**src/rtl/serial_pattern_tx_if.sv**
```systemverilog
// Host-to-transmitter request channel plus the serial output and status lines.
//   start_valid/start_ready : request handshake (host -> block)
//   pattern                 : WIDTH-bit frame, MSB sent first
//   rep                     : extra repetitions (transmissions = rep+1)
//   w                       : serial data bit
//   busy / done             : transmission in progress / one-cycle end pulse
interface serial_pattern_tx_if #(
  parameter int unsigned WIDTH    = 8,
  parameter int unsigned REPEAT_W = 4
);
  logic                start_valid;
  logic                start_ready;
  logic [WIDTH-1:0]    pattern;
  logic [REPEAT_W-1:0] rep;
  logic                w;
  logic                busy;
  logic                done;

  // Host side
  modport master (
    output start_valid, pattern, rep,
    input  start_ready, w, busy, done
  );

  // Transmitter side
  modport slave (
    input  start_valid, pattern, rep,
    output start_ready, w, busy, done
  );
endinterface

```
**src/rtl/serial_pattern_tx.sv**
```systemverilog
// Serial pattern transmitter: accepts a pattern + repeat count on a valid/ready
// handshake and shifts the pattern out MSB-first on w, inserting GAP_CYCLES
// zero bits between repetitions, then pulses done for one cycle.
//   clk_i : rising-edge clock
//   rst_i : synchronous active-high reset
//   bus   : serial_pattern_tx_if.slave (handshake, pattern, rep, w, busy, done)
module serial_pattern_tx #(
  parameter int unsigned WIDTH      = 8,
  parameter int unsigned GAP_CYCLES = 2,
  parameter int unsigned REPEAT_W   = 4
) (
  input  logic                  clk_i,
  input  logic                  rst_i,
  serial_pattern_tx_if.slave    bus
);

  localparam int unsigned BW = $clog2(WIDTH);
  localparam int unsigned GW = (GAP_CYCLES > 1) ? $clog2(GAP_CYCLES) : 1;
  localparam logic [BW-1:0] BIT_LAST = BW'(WIDTH - 1);
  localparam logic [GW-1:0] GAP_LAST = (GAP_CYCLES > 0) ? GW'(GAP_CYCLES - 1) : '0;

  typedef enum logic [1:0] {
    S_IDLE  = 2'd0,
    S_SHIFT = 2'd1,
    S_GAP   = 2'd2,
    S_DONE  = 2'd3
  } state_e;

  state_e              state_q,  state_d;
  logic [WIDTH-1:0]    pat_q,    pat_d;
  logic [WIDTH-1:0]    shreg_q,  shreg_d;
  logic [REPEAT_W-1:0] reps_q,   reps_d;
  logic [BW-1:0]       bitcnt_q, bitcnt_d;
  logic [GW-1:0]       gapcnt_q, gapcnt_d;
  logic                w_q,      w_d;
  logic                busy_q,   busy_d;
  logic                ready_q,  ready_d;
  logic                done_q,   done_d;

  // State and output registers
  always_ff @(posedge clk_i) begin
    if (rst_i) begin
      state_q  <= S_IDLE;
      pat_q    <= '0;
      shreg_q  <= '0;
      reps_q   <= '0;
      bitcnt_q <= '0;
      gapcnt_q <= '0;
      w_q      <= 1'b0;
      busy_q   <= 1'b0;
      ready_q  <= 1'b1;
      done_q   <= 1'b0;
    end else begin
      state_q  <= state_d;
      pat_q    <= pat_d;
      shreg_q  <= shreg_d;
      reps_q   <= reps_d;
      bitcnt_q <= bitcnt_d;
      gapcnt_q <= gapcnt_d;
      w_q      <= w_d;
      busy_q   <= busy_d;
      ready_q  <= ready_d;
      done_q   <= done_d;
    end
  end

  // Next-state, datapath and output decode
  always_comb begin
    state_d  = state_q;
    pat_d    = pat_q;
    shreg_d  = shreg_q;
    reps_d   = reps_q;
    bitcnt_d = bitcnt_q;
    gapcnt_d = gapcnt_q;

    unique case (state_q)
      S_IDLE: begin
        // ready_q mirrors state==IDLE, so this is the accept condition
        if (bus.start_valid && ready_q) begin
          pat_d    = bus.pattern;
          shreg_d  = bus.pattern;
          reps_d   = bus.rep;
          bitcnt_d = BIT_LAST;
          state_d  = S_SHIFT;
        end
      end
      S_SHIFT: begin
        shreg_d  = {shreg_q[WIDTH-2:0], 1'b0};
        bitcnt_d = bitcnt_q - BW'(1);
        if (bitcnt_q == '0) begin
          if (reps_q == '0) begin
            state_d = S_DONE;
          end else begin
            reps_d   = reps_q - REPEAT_W'(1);
            shreg_d  = pat_q;
            bitcnt_d = BIT_LAST;
            if (GAP_CYCLES > 0) begin
              gapcnt_d = GAP_LAST;
              state_d  = S_GAP;
            end else begin
              state_d  = S_SHIFT;
            end
          end
        end
      end
      S_GAP: begin
        gapcnt_d = gapcnt_q - GW'(1);
        if (gapcnt_q == '0) begin
          state_d = S_SHIFT;
        end
      end
      S_DONE: begin
        state_d = S_IDLE;
      end
      default: begin
        state_d = S_IDLE;
      end
    endcase

    // Outputs are registered copies of the decode of the next state
    w_d     = (state_d == S_SHIFT) ? shreg_d[WIDTH-1] : 1'b0;
    busy_d  = (state_d != S_IDLE);
    ready_d = (state_d == S_IDLE);
    done_d  = (state_d == S_DONE);
  end

  assign bus.w           = w_q;
  assign bus.busy        = busy_q;
  assign bus.start_ready = ready_q;
  assign bus.done        = done_q;

endmodule
```
**src/flat_wrapper.sv**
```systemverilog
// flat-port wrapper written by rule: the top's interface ports become plain ports
module serial_pattern_tx_flat 
#(
  parameter int unsigned WIDTH      = 8,
  parameter int unsigned GAP_CYCLES = 2,
  parameter int unsigned REPEAT_W   = 4
)
  (clk_i, rst_i, bus_start_valid, bus_pattern, bus_rep, bus_start_ready, bus_w, bus_busy, bus_done);
  serial_pattern_tx_if #(.WIDTH(WIDTH), .REPEAT_W(REPEAT_W)) bus_i ();
  input  logic clk_i;
  input  logic rst_i;
  input wire logic [$bits(bus_i.start_valid)-1:0] bus_start_valid;
  input wire logic [$bits(bus_i.pattern)-1:0] bus_pattern;
  input wire logic [$bits(bus_i.rep)-1:0] bus_rep;
  output wire logic [$bits(bus_i.start_ready)-1:0] bus_start_ready;
  output wire logic [$bits(bus_i.w)-1:0] bus_w;
  output wire logic [$bits(bus_i.busy)-1:0] bus_busy;
  output wire logic [$bits(bus_i.done)-1:0] bus_done;
  assign bus_i.start_valid = bus_start_valid;
  assign bus_i.pattern = bus_pattern;
  assign bus_i.rep = bus_rep;
  assign bus_start_ready = bus_i.start_ready;
  assign bus_w = bus_i.w;
  assign bus_busy = bus_i.busy;
  assign bus_done = bus_i.done;
  serial_pattern_tx #(.WIDTH(WIDTH), .GAP_CYCLES(GAP_CYCLES), .REPEAT_W(REPEAT_W)) u_core (.clk_i(clk_i), .rst_i(rst_i), .bus(bus_i));
endmodule
```
**config.mk**
```make
export PLATFORM = asap7
export DESIGN_NAME = serial_pattern_tx_flat
export DESIGN_NICKNAME = d
export VERILOG_FILES = /design/src/rtl/serial_pattern_tx_if.sv /design/src/rtl/serial_pattern_tx.sv /design/src/flat_wrapper.sv
export SDC_FILE = /design/constraint.sdc
export NUM_CORES = 1
export LEC_CHECK = 0
export BUFFER_PORTS_ARGS = -buffer_cell BUFx2_ASAP7_75t_R
export CAP_MARGIN = 20
export CORE_ASPECT_RATIO = 0.5
export CORE_MARGIN = 0.5
export CORE_UTILIZATION = 50
export CORNER = WC
export CTS_BUF_LIST = BUFx2_ASAP7_75t_R
export DETAILED_ROUTE_END_ITERATION = 7
export GPL_TIMING_DRIVEN = 0
export PLACE_DENSITY_LB_ADDON = 0.15
export SYNTH_ARGS = -nofsm -noshare
export SYNTH_HDL_FRONTEND = slang
export SYNTH_SLANG_ARGS = --single-unit
```
**constraint.sdc**
```tcl
# times in ps, capacitances in fF
create_clock -name clk_i -period 535 [get_ports clk_i]
set_input_delay 107 -clock clk_i [delete_from_list [all_inputs] [get_ports clk_i]]
set_output_delay 107 -clock clk_i [all_outputs]
set_load 2 [all_outputs]
```
Word-level counts from Yosys, hierarchy flattened --
Index checks and enable logic that the tools add are counted.
Cells by class: add/sub/neg operators 3, multiply operators 0, divide/modulo/power cells 0, magnitude comparators 0, eq/ne operators 8, shift-type cells 0, mux-type cells 20, bitwise operators 1, reductions and logical operators 13
Operators by type and width (number):
- 8-bit two-way mux | 3
- 8-bit one-hot mux with 2 select lines | 1
- 4-bit two-way mux | 3
- 3-bit two-way mux | 3
- 2-bit one-hot mux with 4 select lines | 1
- 4-bit one-hot mux with 2 select lines | 1
- 2-bit equality test, second input constant | 3
- 2-bit two-way mux | 3
- 3-bit one-hot mux with 2 select lines | 1
- 2-bit nonzero test | 3
- 2-bit by 1-bit equality test with 1-bit output, second input constant | 2
- 2-bit logical NOT | 2
- 4-bit logical NOT | 1
- 2-bit by 1-bit inequality test with 1-bit output, second input constant | 2
- 2-bit AND reduction | 2
- 4-bit AND reduction | 1
- 4-bit by 1-bit subtractor with 4-bit output, second input constant | 1
- 3-bit logical NOT | 1
- 1-bit two-way mux | 3
- 3-bit AND reduction | 1
- 3-bit by 1-bit subtractor with 3-bit output, second input constant | 1
- 2-bit inequality test, second input constant | 1
- 1-bit one-hot mux with 2 select lines | 1
- 2-bit OR reduction | 1
- 3 further kinds | 3
Storage, ports and cells: register bits 30, latch bits 0, bits in writable memories 0, ROM bits 0, input port bits 15, output and inout bits 4, word-level logic and storage cells 56, memories kept 0

Logic depth before layout (Yosys ltp) --
depth after elaboration 7, depth in mapped cells 8, depth with buffers taken out 5

Worst setup path after synthesis --
No wires, ideal clock.
kind reg2reg, start point register u_core.reps_q[0], end point register u_core.reps_q[3], setup time 27.6 ps, arrival 352.0 ps, required time 507.4 ps, path slack 155.5 ps, stages on the path, launching flop included 7, buffers on the path 2, period minus slack after synthesis 379.5 ps, path through DFFHQNx1 -> AND4x1 -> OR4x1 -> BUFx3 -> OAI21x1 -> AO32x1 -> BUFx2
On the way: cells in the longest elaborated chain, start to end 4, elaborated cells between the ends (all ways) 7, those cells by class add/sub (1); eq/ne (1); mux (3); reduce/logical (2)
RTL lines:
- from (decl) | line serial_pattern_tx.sv:32 | logic [REPEAT_W-1:0] reps_q, reps_d;
- from (signal assigned) | line serial_pattern_tx.sv:57 | reps_q <= reps_d;
- 4-bit by 1-bit subtractor with 4-bit output | line serial_pattern_tx.sv:94 | reps_d = reps_q - REPEAT_W'(1);
- 4-bit two-way mux | line serial_pattern_tx.sv:91 | if (reps_q == '0) begin
- 4-bit two-way mux | line serial_pattern_tx.sv:90 | if (bitcnt_q == '0) begin
- 4-bit one-hot mux with 2 select lines | line serial_pattern_tx.sv:76 | unique case (state_q)
Several ways; a longest one is shown, not always the timed one. The select of a mux whose other input is x is not followed. A chain may end at the register's enable or synchronous reset.

Final worst setup path --
Ends and elaborated chain as after synthesis.

==> results_dict.tcl <==
set metrics [dict create \
    crit_fanout 10 \
    clockBufferDepth 2 \
    post-cts-setup-buffers 0 \
    max_freq_mhz 2473 \
    synth_area_per_cell_um2 0.1399 \
    ir_drop_mv 2.369 \
    vias 1461 \
    finalSetupViolCount 0 \
    num-fill-cells 244 \
    power_density_mw_per_mm2 8666 \
    first_iter_violations 27 \
    dpl_cell_area_um2 24.20 \
    drt_first_pass_iters 3 \
    stdcell_area_um2 24.77 \
    routed_wirelength_um 359 \
    clock_latency_ps 79 \
    design.core.area_um2 42.63 \
    cts_sinks 30 \
    diodes 0 \
    route.detailed.drc 0 \
    final-hold-violation-count 0 \
    fin_tns_setup_ps 0 \
    cp.arrival_ps 467 \
    cp-start-kind "flop" \
    synthCells 157 \
    p_switching_uw 80.13 \
    m2_length_um 167 \
    path_cells "AND4x1 > OR4x1 > BUFx3 > OAI21x1 > AO32x1 > BUFx2" \
    dp_hpwl_um 248.4 \
    numCtsBuffers 5 \
    fin_skew_ps 9.136 \
    crit_type "reg2reg" \
    p_seq_frac 0.421 \
    critPathTopFamily "flip-flops" \
    tritoncts "done" \
    ys_seq_elements 30 \
    yosysUniqueCellTypes 26 \
    crit_path_start "u_core.reps_q[0]" \
    path_clk_slew_ps 46 \
    yosysSeqAreaShare 0.3981 \
    rsz0062_at_grt "no" \
    overflow 0 \
    hold_class "in2reg" \
    p_sw_frac 0.3733 \
    syn_area_um2 21.97 \
    p_int_uw 134.3 \
    cp-end-kind "flop" \
    viasPerCell 6.764 \
    cts-root-buf "BUFx2" \
    crit_path_end "u_core.reps_q[3]" \
    power.leakage_nw 273.9 \
    seqCellArea_um2 8.748 \
    r2r_slack_ps 131 \
    final_layout_size_suffix_gt1_frac 0.4011 \
    grt_start_max_net_pins 11 \
    r2r_end "u_core.reps_q[3]" \
    grt_use_total 0.08662 \
    ant_nets 0 \
    wl_m3_um 152 \
    combinationalPowerShare 0.446 \
    gp_congestion 0.4960 \
    path_buf_inv 2 \
    worst_pin_slew_ps 128.4 \
    rows 17 \
    start_util 0.5154 \
    pwr-share-clk 0.133 \
    multiInputGateArea_um2 11.43 \
    rr_worst_depth 6 \
    grt_pass1_vias 1402 \
    synth_nets 172 \
    fin_nets 196 \
    htree_levels 2 \
    ios 19 \
    wl_per_cell_um 1.662 \
    drv_slew 0 \
    grt_pass1_wl_um 612 \
    r2r-start "u_core.reps_q[0]" \
    die_x_um 10.37 \
    maxSlewHeadroom 0.5988 \
    m4_length_um 26 \
    cts_resized 0 \
    slowest_delay_ps 119 \
    dieArea_um2 59.00 \
    required_ps 597 \
    area.growth.synth_to_final_pct 12.74 \
    synth_warnings 1 \
    max-cap-violations 0 \
    min_period_ps 404.4 \
    dr.max_layer_used "M5" \
    outcome "complete, no violations" \
    hold_buffers 0 \
    die_y_um 5.687 \
    critPathSlowestCell "DFFHQNx1" \
    port_buffers 17 \
    cp_num_cells 6 \
    min_period_over_period 0.7558 \
]
## cells in the mapped netlist (all sizes together)
master	n	area [um^2]
OR2	8	0.6998
AND4	3	0.3062
NOR2	15	1.312
OAI21	5	0.5832
BUF	14	1.356
INV	9	0.4374
AOI211	3	0.5249
OAI22	1	0.1458
AND3	4	0.3499
NAND3	1	0.2916
NAND2	16	1.400
OA21	9	0.9185
OA31	1	0.2187
AOI221	7	1.429
AND2	2	0.2333
OR4	1	0.1021
OA211	10	1.166
AO32	1	0.1166
AOI21	5	0.5832
AO21	8	0.6998
DFFHQN	30	8.748
OR3	4	0.3499
## power groups by stage
stage | clock (mW) | sequential, mW | combinational (mW)
CTS | 0.0288 | 0.0904 | 0.0960
detailed placement | 0 | 0.0928 | 0.0956
finish | 0.0286 | 0.0904 | 0.0956
global placement | 0 | 0.0927 | 0.0952
global route | 0.0312 | 0.0913 | 0.100
floorplan | 0 | 0.0915 | 0.0842
## how the worst min path moves through the flow
stage | from | end | slack [ps] | depth (start not counted)
5_1_grt | rst_i | u_core.state_q[1] | 61 | 2
6_report | rst_i | u_core.state_q[1] | 63 | 2
3_5_place_dp | u_core.shreg_q[0] | u_core.shreg_q[0] | 84 | 1
3_3_place_gp | u_core.shreg_q[0] | u_core.shreg_q[0] | 84 | 1
4_1_cts | rst_i | u_core.state_q[1] | 61 | 2
2_1_floorplan | u_core.shreg_q[0] | u_core.shreg_q[0] | 81 | 1
## final cells by class
type | count | area share
inverter | 9 | 0.01766
multi-input combinational | 104 | 0.4614
sequential | 30 | 0.3531
clock buffer | 5 | 0.01471
timing repair buffer | 17 | 0.05003
clock inverter | 3 | 0.008240
tap | 34 | 0.04002
buffer | 14 | 0.05474
## cells in the final DEF, fill, tap and decap left out, types with 3 or more instances in the layout
cell,synthesis,routed
AND3x1,4,4
AND4x1,3,3
AO21x1,8,8
AOI211x1,3,3
AOI21x1,5,5
AOI221x1,7,7
BUFx2,7,29
BUFx3,3,3
BUFx6f,4,4
DFFHQNx1,30,30
INVx1,6,6
INVx2,3,5
NAND2x1,16,16
NOR2x1,15,15
OA211x2,10,10
OA21x2,9,9
OAI21x1,5,5
OR2x2,8,8
OR3x1,4,4
## logic make-up after synthesis
group	share of synthesized area
buf+inv	0.08162
simple gates	0.2296
flops	0.3981
compound gates	0.2906
## registers in the layout, summed over array words and instances, names as in the netlist
signal	flops
u_core.bitcnt_q	3
u_core.bus.busy	1
u_core.bus.done	1
u_core.bus.start_ready	1
u_core.bus.w	1
u_core.gapcnt_q	1
u_core.pat_q	8
u_core.reps_q	4
u_core.shreg_q	8
u_core.state_q	2
## per-stage QoR
step           utilization  worst slack (ps)  std cells  hold slack (ps)  total power [mW]
5_1_grt             0.5811             118.0        216            60.61            0.2229
6_report            0.5811             130.6        216            62.54            0.2147
3_3_place_gp        0.5677             125.9        208            84.21            0.1879
2_1_floorplan            -             155.5        157            80.99            0.1757
4_1_cts             0.5811             129.7        216            61.19            0.2153
3_5_place_dp        0.5677             126.9        208            84.32            0.1884
## per-layer routing
metal / up-vias / track usage
M5: 0 / 0.03856
M7: - / 0
M3: 63 / 0.1538
M6: 0 / 0
M1: 592 / -
M4: 20 / 0.03336
M2: 786 / 0.2001
(Power assumes the default switching activity.)
